`config.mk`:
```
export PLATFORM = asap7
export DESIGN_NAME = x_ramb4_s1_bit_streamer
export DESIGN_NICKNAME = d
export VERILOG_FILES = /design/src/rtl/x_ramb4_s1_bit_streamer.sv
export SDC_FILE = /design/constraint.sdc
export NUM_CORES = 1
export LEC_CHECK = 0
export BUFFER_PORTS_ARGS = -buffer_cell BUFx3_ASAP7_75t_R
export CAP_MARGIN = 40
export CORE_ASPECT_RATIO = 1.4
export CORE_MARGIN = 1.5
export CORE_UTILIZATION = 50
export CORNER = TC
export CTS_BUF_LIST = BUFx4_ASAP7_75t_R BUFx8_ASAP7_75t_R
export CTS_CLUSTER_DIAMETER = 50
export DETAILED_ROUTE_END_ITERATION = 16
export PLACE_DENSITY = 0.74
export SLEW_MARGIN = 20
export SYNTH_ARGS = -nofsm -noshare
export SYNTH_HDL_FRONTEND = slang
export SYNTH_SLANG_ARGS = --single-unit
```
`constraint.sdc`:
```
# times in ps, capacitances in fF
create_clock -name CLK -period 927 [get_ports CLK]
set_input_delay 92.7 -clock CLK [delete_from_list [all_inputs] [get_ports CLK]]
set_output_delay 92.7 -clock CLK [all_outputs]
set_load 1 [all_outputs]
```
`src/rtl/x_ramb4_s1_bit_streamer.sv`:
```
// Port-A read sequencer for the 4096x1 side of the S1/S8 block RAM: walks an address range
// and presents the bits as a valid/ready serial stream through a small credit-limited FIFO.
// Stream handshake: a bit moves when BIT_VALID && BIT_READY at posedge CLK; BIT_VALID never
// depends on BIT_READY, and once raised it stays high until that bit transfers (or ABORT/RST).
module x_ramb4_s1_bit_streamer #(
  parameter int ADDR_WIDTH = 12,
  parameter int FIFO_DEPTH = 4
) (
  input  logic                                  CLK,
  input  logic                                  RST,
  input  logic                                  START,
  input  logic [ADDR_WIDTH-1:0]                 START_ADDR,
  input  logic [12:0]                           LENGTH,
  input  logic                                  ABORT,
  output logic [ADDR_WIDTH-1:0]                 ADDRA,
  output logic                                  ENA,
  output logic                                  WEA,
  input  logic                                  DOA,
  output logic                                  BIT_OUT,
  output logic                                  BIT_VALID,
  input  logic                                  BIT_READY,
  output logic                                  BUSY,
  output logic                                  DONE,
  output logic [12:0]                           BIT_COUNT,
  output logic                                  DBG_STATE,
  output logic [$clog2(FIFO_DEPTH+1)-1:0]       DBG_OCCUPANCY
);
  localparam logic [0:0] IDLE = 1'b0;
  localparam logic [0:0] RUN  = 1'b1;
  localparam int CW = $clog2(FIFO_DEPTH + 1);
  localparam int PW = $clog2(FIFO_DEPTH);

  logic [0:0]            state;
  logic [ADDR_WIDTH-1:0] addr_q;
  logic [12:0]           len_q;
  logic [12:0]           issued_q;
  logic [12:0]           bit_count_q;
  logic [12:0]           len_eff;
  logic                  pending_q;
  logic                  done_q;
  logic                  last_q;
  logic                  mem [FIFO_DEPTH];
  logic [PW-1:0]         wr_ptr;
  logic [PW-1:0]         rd_ptr;
  logic [CW-1:0]         fifo_cnt;
  logic [CW:0]           occ;
  logic                  run;
  logic                  xfer;
  logic                  rd_en;
  logic                  finish;
  logic                  flush;

  // pending_q marks the read whose DOA is on the bus this cycle; it counts against the credit
  assign run       = (state == RUN);
  assign len_eff   = (LENGTH > 13'd4096) ? 13'd4096 : LENGTH;
  assign occ       = {1'b0, fifo_cnt} + (CW+1)'(pending_q);
  assign BIT_VALID = (fifo_cnt != '0);
  assign xfer      = run && BIT_VALID && BIT_READY && !ABORT;
  assign rd_en     = run && !ABORT && (issued_q != len_q) && (occ < (CW+1)'(FIFO_DEPTH));
  assign finish    = xfer && (bit_count_q + 13'd1 == len_q);
  assign flush     = run && ABORT;

  assign ADDRA         = addr_q;
  assign ENA           = rd_en;
  assign WEA           = 1'b0;
  assign BUSY          = run;
  assign DONE          = done_q;
  assign BIT_COUNT     = bit_count_q;
  assign BIT_OUT       = BIT_VALID ? mem[rd_ptr] : last_q;
  assign DBG_STATE     = state;
  assign DBG_OCCUPANCY = occ[CW-1:0];

  always_ff @(posedge CLK) begin
    if (RST) begin
      state       <= IDLE;
      addr_q      <= '0;
      len_q       <= '0;
      issued_q    <= '0;
      bit_count_q <= '0;
      pending_q   <= 1'b0;
      done_q      <= 1'b0;
    end else begin
      done_q    <= 1'b0;
      pending_q <= rd_en;
      case (state)
        IDLE: begin
          if (START) begin
            bit_count_q <= '0;
            if (len_eff == 13'd0) begin
              done_q <= 1'b1;
            end else begin
              state    <= RUN;
              addr_q   <= START_ADDR;
              len_q    <= len_eff;
              issued_q <= '0;
            end
          end
        end
        default: begin
          if (ABORT) begin
            state     <= IDLE;
            pending_q <= 1'b0;
          end else begin
            if (rd_en) begin
              addr_q   <= addr_q + 1'b1;
              issued_q <= issued_q + 13'd1;
            end
            if (xfer) bit_count_q <= bit_count_q + 13'd1;
            if (finish) begin
              state  <= IDLE;
              done_q <= 1'b1;
            end
          end
        end
      endcase
    end
  end

  always_ff @(posedge CLK) begin
    if (RST || flush) begin
      wr_ptr   <= '0;
      rd_ptr   <= '0;
      fifo_cnt <= '0;
    end else begin
      if (pending_q) wr_ptr <= (wr_ptr == PW'(FIFO_DEPTH - 1)) ? '0 : wr_ptr + 1'b1;
      if (xfer)      rd_ptr <= (rd_ptr == PW'(FIFO_DEPTH - 1)) ? '0 : rd_ptr + 1'b1;
      fifo_cnt <= fifo_cnt + CW'(pending_q) - CW'(xfer);
    end
  end

  always_ff @(posedge CLK) begin
    if (pending_q) mem[wr_ptr] <= DOA;
  end

  // remembers the bit currently shown so BIT_OUT holds once the FIFO drains
  always_ff @(posedge CLK) begin
    if (RST)            last_q <= 1'b0;
    else if (BIT_VALID) last_q <= mem[rd_ptr];
  end
endmodule

```
Word-level counts from Yosys, hierarchy flattened

Memories as Yosys holds them, arrays and structs flattened. A register that Yosys moved wholly into a read port is not among the register bits.
Index checks and enable logic that the tools add are counted.

Memories: 1
Input port bits: 31
Logic and storage cells: 82
Bits in read-only memories: 0
Memory bits (writable): 4
Output and inout bits: 35
Flip-flop bits (word level): 62
Latch bits: 0

Memories:

| name | words | width | rd ports | clocked after Yosys merged registers in | wr ports | line | source |
|---|---|---|---|---|---|---|---|
| mem  | 4     | 1     | 1        | 1                                       | 1        | 42   | `logic mem [FIFO_DEPTH];` |

Reductions and logical operators: 16
Bitwise operators: 2
Shift-type cells: 0
Order comparisons: 2
$mul: 0
Divide/modulo/power cells: 0
Add/sub/neg operators: 8
Eq/ne operators: 8
Muxes and demuxes: 34

Operators by type and width:

| operator                | count |
|---|---|
| $mux W13                | 10 |
| $mux W12                | 5 |
| $add A13 B1 Y13 const B | 2 |
| $mux W1                 | 15 |
| $eq A13 B13 Y1          | 1 |
| $gt A13 B13 Y1 const B  | 1 |
| $logic_not A13 Y1       | 1 |
| $ne A13 B13 Y1          | 1 |
| $add A12 B1 Y12 const B | 1 |
| $logic_and A1 B1 Y1     | 8 |
| $mux W2                 | 4 |
| $reduce_and A3 Y1       | 2 |
| $add A2 B1 Y2 const B   | 2 |
| $add A3 B1 Y4           | 1 |
| $eq A2 B2 Y1 const B    | 2 |
| $lt A4 B3 Y1 const B    | 1 |
| $ne A2 B1 Y1 const B    | 2 |
| $ne A2 B2 Y1 const B    | 2 |
| $reduce_and A4 Y1       | 1 |
| $add A3 B1 Y3           | 1 |
| $reduce_bool A3 Y1      | 1 |
| $sub A3 B1 Y3           | 1 |
| $not A1 Y1              | 2 |
| $reduce_bool A2 Y1      | 1 |
| other kinds (2)         | 2 |

Longest topological paths before layout

Gate-level depths: netlist of run 1.

Depth after elaboration: 8
Mapped depth: 10
Gate-level depth less buffers: 10

Worst setup path before layout of run 1

OpenSTA, ideal clock, no wires.

Path kind: reg-to-reg
From: register fifo_cnt[1]
To: register fifo_cnt[2]
Setup slack: 578.4 ps
Library setup time: 18.2 ps
Data required time: 908.8 ps
Arrival: 330.4 ps
Cell stages (with the launch flop): 11
Cells stage by stage: DFFHQNx1 > AND3x1 > INVx1 > AND3x1 > NAND2x1 > AND2x2 > NOR2x1 > FAx1 > XNOR2x2 > XNOR2x2 > AND2x2

Cells in the longest elaborated chain, start to end: 5
Elaborated cells on any way between the ends: 6
Classes of those cells: add/sub (2); reduce/logical (4)

Ends and longest elaborated chain:

| element                           | line | source |
|---|---|---|
| start: declaration                | 45   | `logic [CW-1:0] fifo_cnt;` |
| start signal: assignment          | 127  | `fifo_cnt <= fifo_cnt + CW'(pending_q) - CW'(xfer);` |
| $reduce_bool A3 Y1                | 57   | `assign BIT_VALID = (fifo_cnt != '0);` |
| via BIT_VALID                     | 20   | `output logic BIT_VALID,` |
| $logic_and A1 B1 Y1 (3 in series) | 58   | `assign xfer = run && BIT_VALID && BIT_READY && !ABORT;` |
| $sub A3 B1 Y3                     | 127  |  |

The timed path passes the listed nets, and every way through them passes these cells.
A chain may end at the register's enable or synchronous reset.

Worst setup path after layout of run 1

From: register fifo_cnt[1]
To: register fifo_cnt[2]

Cells in the longest elaborated chain, start to end: 5
Elaborated cells on any way between the ends: 6
Classes of those cells: add/sub (2); reduce/logical (4)

Ends and longest elaborated chain:

| element                                               | line |
|---|---|
| branches (longest 4 deep; another with $add A3 B1 Y3) | - |
| $sub A3 B1 Y3 *                                       | 127 |

Mark *: on every way between the ends.

==> impl_metrics.yaml, run 1 <==
die:
  dieArea_sq_um: 189
  die_y_um: 15.7
  die_w_um: 12.1
  coreArea_sq_um: 112
  io_pins: 66
  row_count: 46
  initial_utilization: 0.513
worst_setup_path:
  cp-start-kind: "flop"
  slowest_delay_ps: 77
  reg2reg_depth: 10
  critPathCaptureType: "flop"
  critical_path_class: "reg2reg"
  path_cells: "AND3x1, INVx1, AND3x1, NAND2x1, AND2x2, NOR2x1, FAx1, XNOR2x2, XNOR2x2, AND2x2"
  worstPathArrival_ps: 464
  worst-path-max-fanout: 14
  critPathRequiredTime_ps: 980
  critPathSlowestCell: "DFFHQNx1"
timing:
  drv_slew: 0
  worst_pin_slew_ps: 166
  setup_viol: 0
  finClkSkew_ps: 3.99
  max_slew_margin: 0.482
  final-hold-violation-count: 0
  tns_ps: 0
  max_freq_mhz: 2430
  period_minus_slack_ps: 411
  period_share: 0.443
  rsz0062_at_grt: "no"
pwr:
  ir_drop_v: 0.000919
  swShare: 0.262
  clockPowerShare: 0.301
  pwr-share-seq: 0.539
  power.internal_mw: 0.130
  p_switching_mw: 0.0463
  combPwrFrac: 0.160
  pwr_density_cell_nw_per_um2: 2730
  leakage_nw: 61.9
route:
  drc: 0
  drt.antenna.violating_nets: 0
  dr.pass1.iters: 3
  wl_per_cell_um: 1.83
  totalWireLength_um: 1110
  drtIter0Drc: 88
  via_count: 4007
  vias_per_cell: 6.61
place:
  io_buffers: 64
  post-dp-hpwl_um: 834
  gp_congestion: 0.528
  dp_cells: 592
global_routing:
  grt-ovfl-total: 0
  grt_max_degree: 39
  grt_first_pass_wirelength_um: 1810
  gr-usage-all-layers: 0.0723
  first_global_vias: 3826
worst_hold_path:
  min_path_type: "in2reg"
  hold_depth: 2
clocking:
  cts_buffer_depth: 2
  cts_hold_buf: 0
  cts_setup_buffers: 0
  insertion_delay_ps: 62
  clk_pin_slew_ps: 21
  numCtsBuffers: 9
  cts_tree: "done"
  cts_sinks: 68
  cts_resized: 0
  root_buffer: "BUFx4"
  h-tree-depth: 3
synthesis:
  syn_area_sq_um: 57.4
  syn_inst: 464
  synth_cell_types: 33
  avgSynthCellArea_sq_um: 0.124
  synth_warnings: 1
  ys_seq_elements: 68
  synth_area_leaders: "DFFHQNx1, XNOR2x2, AO21x1, NAND2x1, OR3x1"
  yosysSeqAreaShare: 0.345
  synth_ff_type: "DFFHQNx1"
  synth_top_area_cell: "DFFHQNx1"
  syn_nets: 496
  async_flop_share: 0
  netlist.area_leader.share: 0.345
cells_and_area:
  area_delta_synth_final_pct: 12.8
  fin_cells: 606
  layout.nets: 543
  antenna_cells: 0
  drive_gt1_frac: 0.329
outcome:
  status: "complete, no violations"
run:
  drv_cap: 0
[routing by layer]
| layer | vias to the layer above | track usage | routed length, um |
|---|---|---|---|
| M2 | 2135 | 0.160 | 451 |
| M3 | 177 | 0.144 | 544 |
| M6 | 0 | 0 | 0 |
| M1 | 1656 | - | - |
| M7 | - | 0 | 0 |
| M5 | 0 | 0.0213 | 30 |
| M4 | 39 | 0.0257 | 82 |
[placed cells by master, fill, tap and decap left out, types with 17 or more instances in the layout]
master    count
INVx1        59
BUFx3        64
DFFHQNx1     68
OR3x1        33
AND3x1       18
NAND2x1      33
OR4x1        25
AO21x1       42
XNOR2x2      32
NOR2x1       17
[Yosys cell counts, types with 11 or more instances]
cell / count
DFFHQNx1: 68
INVx1: 59
AO21x1: 42
NAND2x1: 33
OR3x1: 33
XNOR2x2: 32
OR4x1: 25
BUFx2: 24
AND3x1: 18
NOR2x1: 17
AND2x2: 16
AO32x1: 12
AOI21x1: 12
OAI21x1: 12
XOR2x2: 11
[state kept, by name (all words and copies together) (netlist names), named ones only]
register	count
last_q	1
mem	4
len_q	13
issued_q	13
DONE	1
BIT_COUNT	13
ADDRA	12
BUSY	1
rd_ptr	2
pending_q	1
fifo_cnt	3
wr_ptr	2
[critical path: cells and delay by family (launching register included)]
kind,cells,cell delay (ps)
simple gates,6,206
flops,1,77
xor+xnor,2,69
fa+ha+maj,1,30
buf+inv,1,17
[cell type report]
cell class / instances / area (sq um)
inverter: 59 / 2.58
clock buffer: 11 / 1.20
multi-input combinational: 308 / 32.7
tap: 92 / 2.68
tie: 1 / 0.0437
fill: 628 / 47.2
timing repair buffer: 64 / 5.60
sequential: 68 / 19.8
clock inverter: 3 / 0.175
[path summary, 6_finish.rpt]
check,start,end,slack [ps]
setup / recovery,fifo_cnt[1],fifo_cnt[2],516
hold / removal,DOA,mem[0],53
setup reg to reg,fifo_cnt[1],fifo_cnt[2],516
hold reg to reg,mem[2],mem[2],66
[cells by family (layout without fill, tap and decap cells)]
kind of cell    Yosys count  in the layout  synth area share
simple gates            165            165             0.265
xor+xnor                 44             44             0.123
fa+ha+maj                 1              1           0.00355
other cells               1              1          0.000761
flops                    68             68             0.345
buf+inv                  87            137            0.0845
compound gates           98             98             0.178
[power by group through the flow]
| stage | clock network, mW | registers [mW] | logic, mW |
|---|---|---|---|
| CTS | 0.0539 | 0.0952 | 0.0284 |
| detailed placement | 0 | 0.0988 | 0.0283 |
| finish | 0.0532 | 0.0952 | 0.0283 |
| global placement | 0 | 0.0988 | 0.0281 |
| global route | 0.0565 | 0.0954 | 0.0298 |
| floorplan | 0 | 0.0979 | 0.0220 |
[through the flow]
step	instance area (sq um)	hold WS, ps	util	power [mW]	setup slack (ps)
finish	64.8	52.8	0.579	0.177	516
global route	64.8	49.4	0.579	0.182	500
CTS	64.8	51.6	0.579	0.178	515
detailed placement	63.5	65.0	0.567	0.127	506
global placement	63.5	66.1	0.567	0.127	512
floorplan	57.4	63.4	-	0.120	578
Note: power is estimated with default switching activity, not from simulation.
==> inputs of run 2 (changes only) <==
--- a/config.mk
+++ b/config.mk
@@ -5,6 +5,7 @@
 export SDC_FILE = /design/constraint.sdc
 export NUM_CORES = 1
 export LEC_CHECK = 0
+export ABC_AREA = 1
 export BUFFER_PORTS_ARGS = -buffer_cell BUFx3_ASAP7_75t_R
 export CAP_MARGIN = 40
 export CORE_ASPECT_RATIO = 1.4
@@ -14,7 +15,7 @@
 export CTS_BUF_LIST = BUFx4_ASAP7_75t_R BUFx8_ASAP7_75t_R
 export CTS_CLUSTER_DIAMETER = 50
 export DETAILED_ROUTE_END_ITERATION = 16
-export PLACE_DENSITY = 0.74
+export PLACE_DENSITY = 0.73
 export SLEW_MARGIN = 20
 export SYNTH_ARGS = -nofsm -noshare
 export SYNTH_HDL_FRONTEND = slang
==> constraint.sdc (replaced) <==
# times in ps, capacitances in fF
create_clock -name CLK -period 400 [get_ports CLK]
set_input_delay 40 -clock CLK [delete_from_list [all_inputs] [get_ports CLK]]
set_output_delay 40 -clock CLK [all_outputs]
set_load 1 [all_outputs]
==> run 2 against run 1 <==
  * Area after synthesis up 14%
  * Register-to-register slack worse by 460 ps
  * Worst setup slack worse by 500 ps
  * Die area up 11%
  * Sequential share of layout area down 4.0 points
  * First-iteration DRC count down 3.4%
  * Largest cell class unchanged
  * Global-route usage up 0.59 points
  * Hold slack worse by 49 ps
  * Routed wire length up 18%
  * Non-clock buffer count up 14
  * Synthesized cell count up 15%
==> impl_metrics.yaml, run 2 <==
pwr:
  finalPower_mw: 0.446
  leakage_nw: 67.8
  ir_drop_v: 0.00203
  pwr_density_cell_nw_per_um2: 5970
synthesis:
  yosysMostFrequentCell: "INVx1"
  synth_top_area_cell: "DFFHQNx1"
  yosysSeqAreaShare: 0.304
  synthTopCellsByCount: "INVx1, DFFHQNx1, NOR2x1"
  syn_area_sq_um: 65.3
  netlist.area_leader.share: 0.304
  synth_cell_types: 33
  avgSynthCellArea_sq_um: 0.122
  async_flop_share: 0
  syn_inst: 535
  syn_nets: 567
  synth_ff_type: "DFFHQNx1"
  synth_warnings: 1
  synth_area_leaders: "DFFHQNx1, NOR2x1, XOR2x2, NAND2x1, AOI21x1"
  ys_seq_elements: 68
timing:
  rsz0062_at_grt: "no"
  max_freq_mhz: 2610
  max_slew_margin: 0.724
  setup_viol: 0
  drv_slew: 0
  period_minus_slack_ps: 384
  period_share: 0.959
  worst_pin_slew_ps: 88.4
  tns_ps: 0
  holdWs_ps: 3.98
  final-hold-violation-count: 0
  finClkSkew_ps: 4.21
route:
  vias_per_cell: 6.46
  totalWireLength_um: 1310
  wl_per_cell_um: 1.85
  drtIter0Drc: 85
  drc: 0
  via_count: 4567
  drt.antenna.violating_nets: 0
  dr.pass1.iters: 4
cells_and_area:
  ff_latch_area_sq_um: 19.9
  final_common_cell: "INVx1"
  nFillCells: 723
  layout.nets: 636
  area_delta_synth_final_pct: 14.5
  antenna_cells: 0
  multiInputGateArea_sq_um: 40.1
  final_cell_mix: "INVx1, BUFx3, DFFHQNx1"
  drive_gt1_frac: 0.345
  final_util: 0.588
worst_setup_path:
  path_cells: "NOR2x2, AND2x4, INVx1, AND3x1, INVx1, AO21x1, BUFx3, INVx1, BUFx3"
  critPathRequiredTime_ps: 360
  slowest_delay_ps: 81
  worst-path-max-fanout: 6
  worstPathArrival_ps: 344
  crit_family: "buffers and inverters"
  crit_buf_inv: 5
  worstSetupPathDepth: 9
  cp_common_cell: "INVx1"
  critical_path_class: "reg2out"
  cp-start-kind: "flop"
  reg2reg_depth: 12
  critPathCaptureType: "output port"
  critPathSlowestCell: "DFFHQNx1"
die:
  die_y_um: 16.5
  die_w_um: 12.7
  coreArea_sq_um: 127
  row_count: 49
  dieArea_sq_um: 209
  initial_utilization: 0.513
  io_pins: 66
worst_hold_path:
  hold_depth: 3
  min_path_type: "in2reg"
global_routing:
  grt_first_pass_wirelength_um: 2100
  grt-ovfl-total: 0
  grt_max_degree: 34
  gr-usage-all-layers: 0.0782
  first_global_vias: 4458
clocking:
  h-tree-depth: 3
  cts_sinks: 68
  clk_pin_slew_ps: 25
  cts_buffer_depth: 2
  cts_tree: "done"
  cts_setup_buffers: 0
  numCtsBuffers: 9
  insertion_delay_ps: 63
  root_buffer: "BUFx4"
outcome:
  status: "complete, no violations"
place:
  post-dp-hpwl_um: 1060
  io_buffers: 64
  gp_congestion: 0.559
run:
  drv_cap: 0
[run 2: cell types whose count changed after synthesis, moves of 18 or more]
cell     change
OR4x1       -23
NOR2x1      +36
XNOR2x2     -24
INVx1       +21
OR3x1       -27
AOI21x1     +19
AND2x2      +18
[run 2: logic make-up (layout without fill, tap and decap cells)]
| logic type | Yosys count | count (layout) | share of synthesized area |
|---|---|---|---|
| XOR/XNOR | 37 | 37 | 0.0911 |
| adder cells (fa/ha/maj) | 1 | 1 | 0.00313 |
| AO/OA/AOI/OAI | 130 | 130 | 0.219 |
| flip-flops | 68 | 68 | 0.304 |
| AND/OR/NAND/NOR | 196 | 196 | 0.300 |
| other | 1 | 1 | 0.000670 |
| buffers and inverters | 102 | 176 | 0.0820 |
[run 2: final cells by class]
class                   count  share of cell area
flip-flops and latches     68               0.266
tie cells                   1            0.000585
well taps                  98              0.0382
inverters                  82              0.0484
clock buffers              10              0.0146
multi-input cells         364               0.536
repair buffers             78              0.0907
clock inverters             6             0.00624
[run 2: worst register-to-register path, stage by stage, from the launching register on]
cell,delay [ps]
DFFHQNx1,81
NOR2x2,27
NAND2x2,27
NOR2x2,30
NAND2x2,32
NOR2x1,24
NAND2x1,21
AOI21x1,13
NOR2x1,20
INVx1,14
NOR2x1,15
NAND3x1,13
AOI21x1,13
[run 2: metal layers]
metal	share of wire	wire length, um	GRT usage
M2	0.36	474	0.153
M3	0.53	694	0.175
M4	0.073	95	0.0236
M5	0.034	44	0.0263
M6	0	0	0
M7	0	0	0
[run 2: what timing repair did]
| action | in CTS | in global routing |
|---|---|---|
| endpoints found under the hold margin | 5 | 0 |
| hold buffers | 3 | 0 |
| endpoints found under the setup margin | 0 | 1 |
| gates resized for setup | 0 | 2 |
[run 2: through the flow]
step	area (sq um)	std cells	worst slack, ps
floorplan	65.3	535	67.5
CTS	74.7	707	1.87
finish	74.8	707	16.3
global route	74.8	707	1.82
detailed placement	73.0	688	58.7
global placement	73.0	688	64.7
[run 2: power by group]
| group | leakage (nW) | internal, mW | switching, mW |
|---|---|---|---|
| registers | 15.2 | 0.211 | 0.00943 |
| clock network | 1.82 | 0.0549 | 0.0791 |
| logic | 50.9 | 0.0457 | 0.0458 |
| total | 67.8 | 0.312 | 0.134 |
[run 2: path summary, 6_finish.rpt]
| path | startpoint | endpoint | slack [ps] |
|---|---|---|---|
| worst max register to register | BIT_COUNT[1] | DONE | 58 |
| worst min register to register | mem[1] | mem[1] | 67 |
| worst min-delay path | LENGTH[12] | DONE | 4 |
| worst max-delay path | fifo_cnt[0] | ENA | 16 |
==> inputs of run 3 (changes only) <==
--- a/config.mk
+++ b/config.mk
@@ -12,10 +12,10 @@
 export CORE_MARGIN = 1.5
 export CORE_UTILIZATION = 50
 export CORNER = TC
-export CTS_BUF_LIST = BUFx4_ASAP7_75t_R BUFx8_ASAP7_75t_R
 export CTS_CLUSTER_DIAMETER = 50
 export DETAILED_ROUTE_END_ITERATION = 16
 export PLACE_DENSITY = 0.73
+export RECOVER_POWER = 25
 export SLEW_MARGIN = 20
 export SYNTH_ARGS = -nofsm -noshare
 export SYNTH_HDL_FRONTEND = slang
==> run 3 against run 2 <==
  * First-iteration DRC count increased by 33%
  * Highest routed layer unchanged
  * Combinational power fell by 1%
  * Count of clock-buffer cells in the layout grew 4
  * Hold slack lost 0.40 ps
  * Critical path type unchanged
==> impl_metrics.yaml, run 3 (synthesis gave the netlist of run 2 again) <==
worst_hold_path:
  min_path_type: "in2reg"
cells_and_area:
  drive_gt1_frac: 0.345
  fin_cells: 707
  final_util: 0.595
  final_area_sq_um: 75.6
  ff_latch_area_sq_um: 19.9
  antenna_cells: 0
  layout.nets: 636
  final_cell_mix: "INVx1, DFFHQNx1, BUFx3"
  area_delta_synth_final_pct: 15.9
  multiInputGateArea_sq_um: 40.1
  final_common_cell: "INVx1"
  nFillCells: 719
clocking:
  cts_tree: "done"
  root_buffer: "BUFx4"
  cts_buffer_depth: 2
  numCtsBuffers: 9
  insertion_delay_ps: 64
  h-tree-depth: 3
  cts_sinks: 68
  clk_pin_slew_ps: 25
timing:
  tns_ps: 0
  max_slew_margin: 0.721
  max_freq_mhz: 2610
  period_share: 0.960
  fin_ws_ps: 16.1
  rsz0062_at_grt: "no"
  holdWs_ps: 3.58
  final-hold-violation-count: 0
  finClkSkew_ps: 4.36
  worst_pin_slew_ps: 89.3
  drv_slew: 0
  setup_viol: 0
  period_minus_slack_ps: 384
global_routing:
  gr-usage-all-layers: 0.0785
  grt-ovfl-total: 0
  grt_max_degree: 34
  first_global_vias: 4470
  grt_first_pass_wirelength_um: 2110
route:
  top_layer: "M5"
  wl_m4_um: 97
  drtIter0Drc: 113
  wl_m3_um: 702
  via_count: 4526
  dr.pass1.iters: 4
  wl_per_cell_um: 1.87
  drc: 0
  wirelength_m2_um: 476
  drt.antenna.violating_nets: 0
  totalWireLength_um: 1320
  vias_per_cell: 6.40
place:
  postPlaceCellArea_sq_um: 73.0
  gp_congestion: 0.559
  post-dp-hpwl_um: 1060
  dp_cells: 688
  io_buffers: 64
  place_ws_ps: 58.7
pwr:
  leakage_nw: 68.8
  ir_drop_v: 0.00249
  finalPower_mw: 0.522
  pwr_density_cell_nw_per_um2: 6900
die:
  coreArea_sq_um: 127
  dieArea_sq_um: 209
  row_count: 49
  die_w_um: 12.7
  die_y_um: 16.5
  io_pins: 66
  initial_utilization: 0.513
worst_setup_path:
  critPathRequiredTime_ps: 360
  cp-start-kind: "flop"
  path_cells: "NOR2x2, AND2x4, INVx1, AND3x1, INVx1, AO21x1, BUFx3, INVx1, BUFx3"
  cp_common_cell: "INVx1"
  crit_family: "buffers and inverters"
  worstPathArrival_ps: 344
  critPathCaptureType: "output port"
  worst-path-max-fanout: 6
  slowest_delay_ps: 81
  critPathSlowestCell: "DFFHQNx1"
  critical_path_class: "reg2out"
  crit_buf_inv: 5
run:
  drv_cap: 0
outcome:
  status: "complete, no violations"
==> run 3: cell type report <==
| type | count | share of cell area |
|---|---|---|
| flip-flops and latches | 68 | 0.263 |
| inverters | 82 | 0.0478 |
| multi-input cells | 364 | 0.529 |
| clock buffers | 14 | 0.0337 |
| well taps | 98 | 0.0378 |
| repair buffers | 78 | 0.0862 |
| clock inverters | 2 | 0.00193 |
| tie cells | 1 | 0.000578 |
==> run 3: what timing repair did <==
action	in CTS	in global routing
endpoints found under the hold margin	5	0
setup buffers	0	0
resized for setup	0	2
endpoints found under the setup margin	0	1
hold buffers	3	0
==> run 3: final timing paths <==
kind	startpoint	to	slack [ps]	cells after the start
min reg2reg	mem[1]	mem[1]	67	2
min	LENGTH[12]	DONE	4	3
max reg2reg	BIT_COUNT[1]	DONE	57	12
max	fifo_cnt[0]	ENA	16	9
==> run 3: where the power goes <==
part	switching [mW]	total (mW)	internal [mW]
registers	0.00943	0.221	0.211
logic	0.0459	0.0907	0.0447
clock network	0.0791	0.211	0.132
total	0.134	0.522	0.388
==> run 3: worst reg2reg max path, stage by stage, from the launching register on <==
cell and delay, ps:
DFFHQNx1 81, NOR2x2 27, NAND2x2 27, NOR2x2 30, NAND2x2 32, NOR2x1 24
NAND2x1 21, AOI21x1 13, NOR2x1 20, INVx1 14, NOR2x1 15, NAND3x1 14
AOI21x1 13
==> run 3: metal layers <==
metal,GRT usage,vias to the layer above
M7,0,-
M6,0,0
M5,0.0241,0
M4,0.0240,38
M3,0.177,174
M2,0.153,2445
M1,-,1869
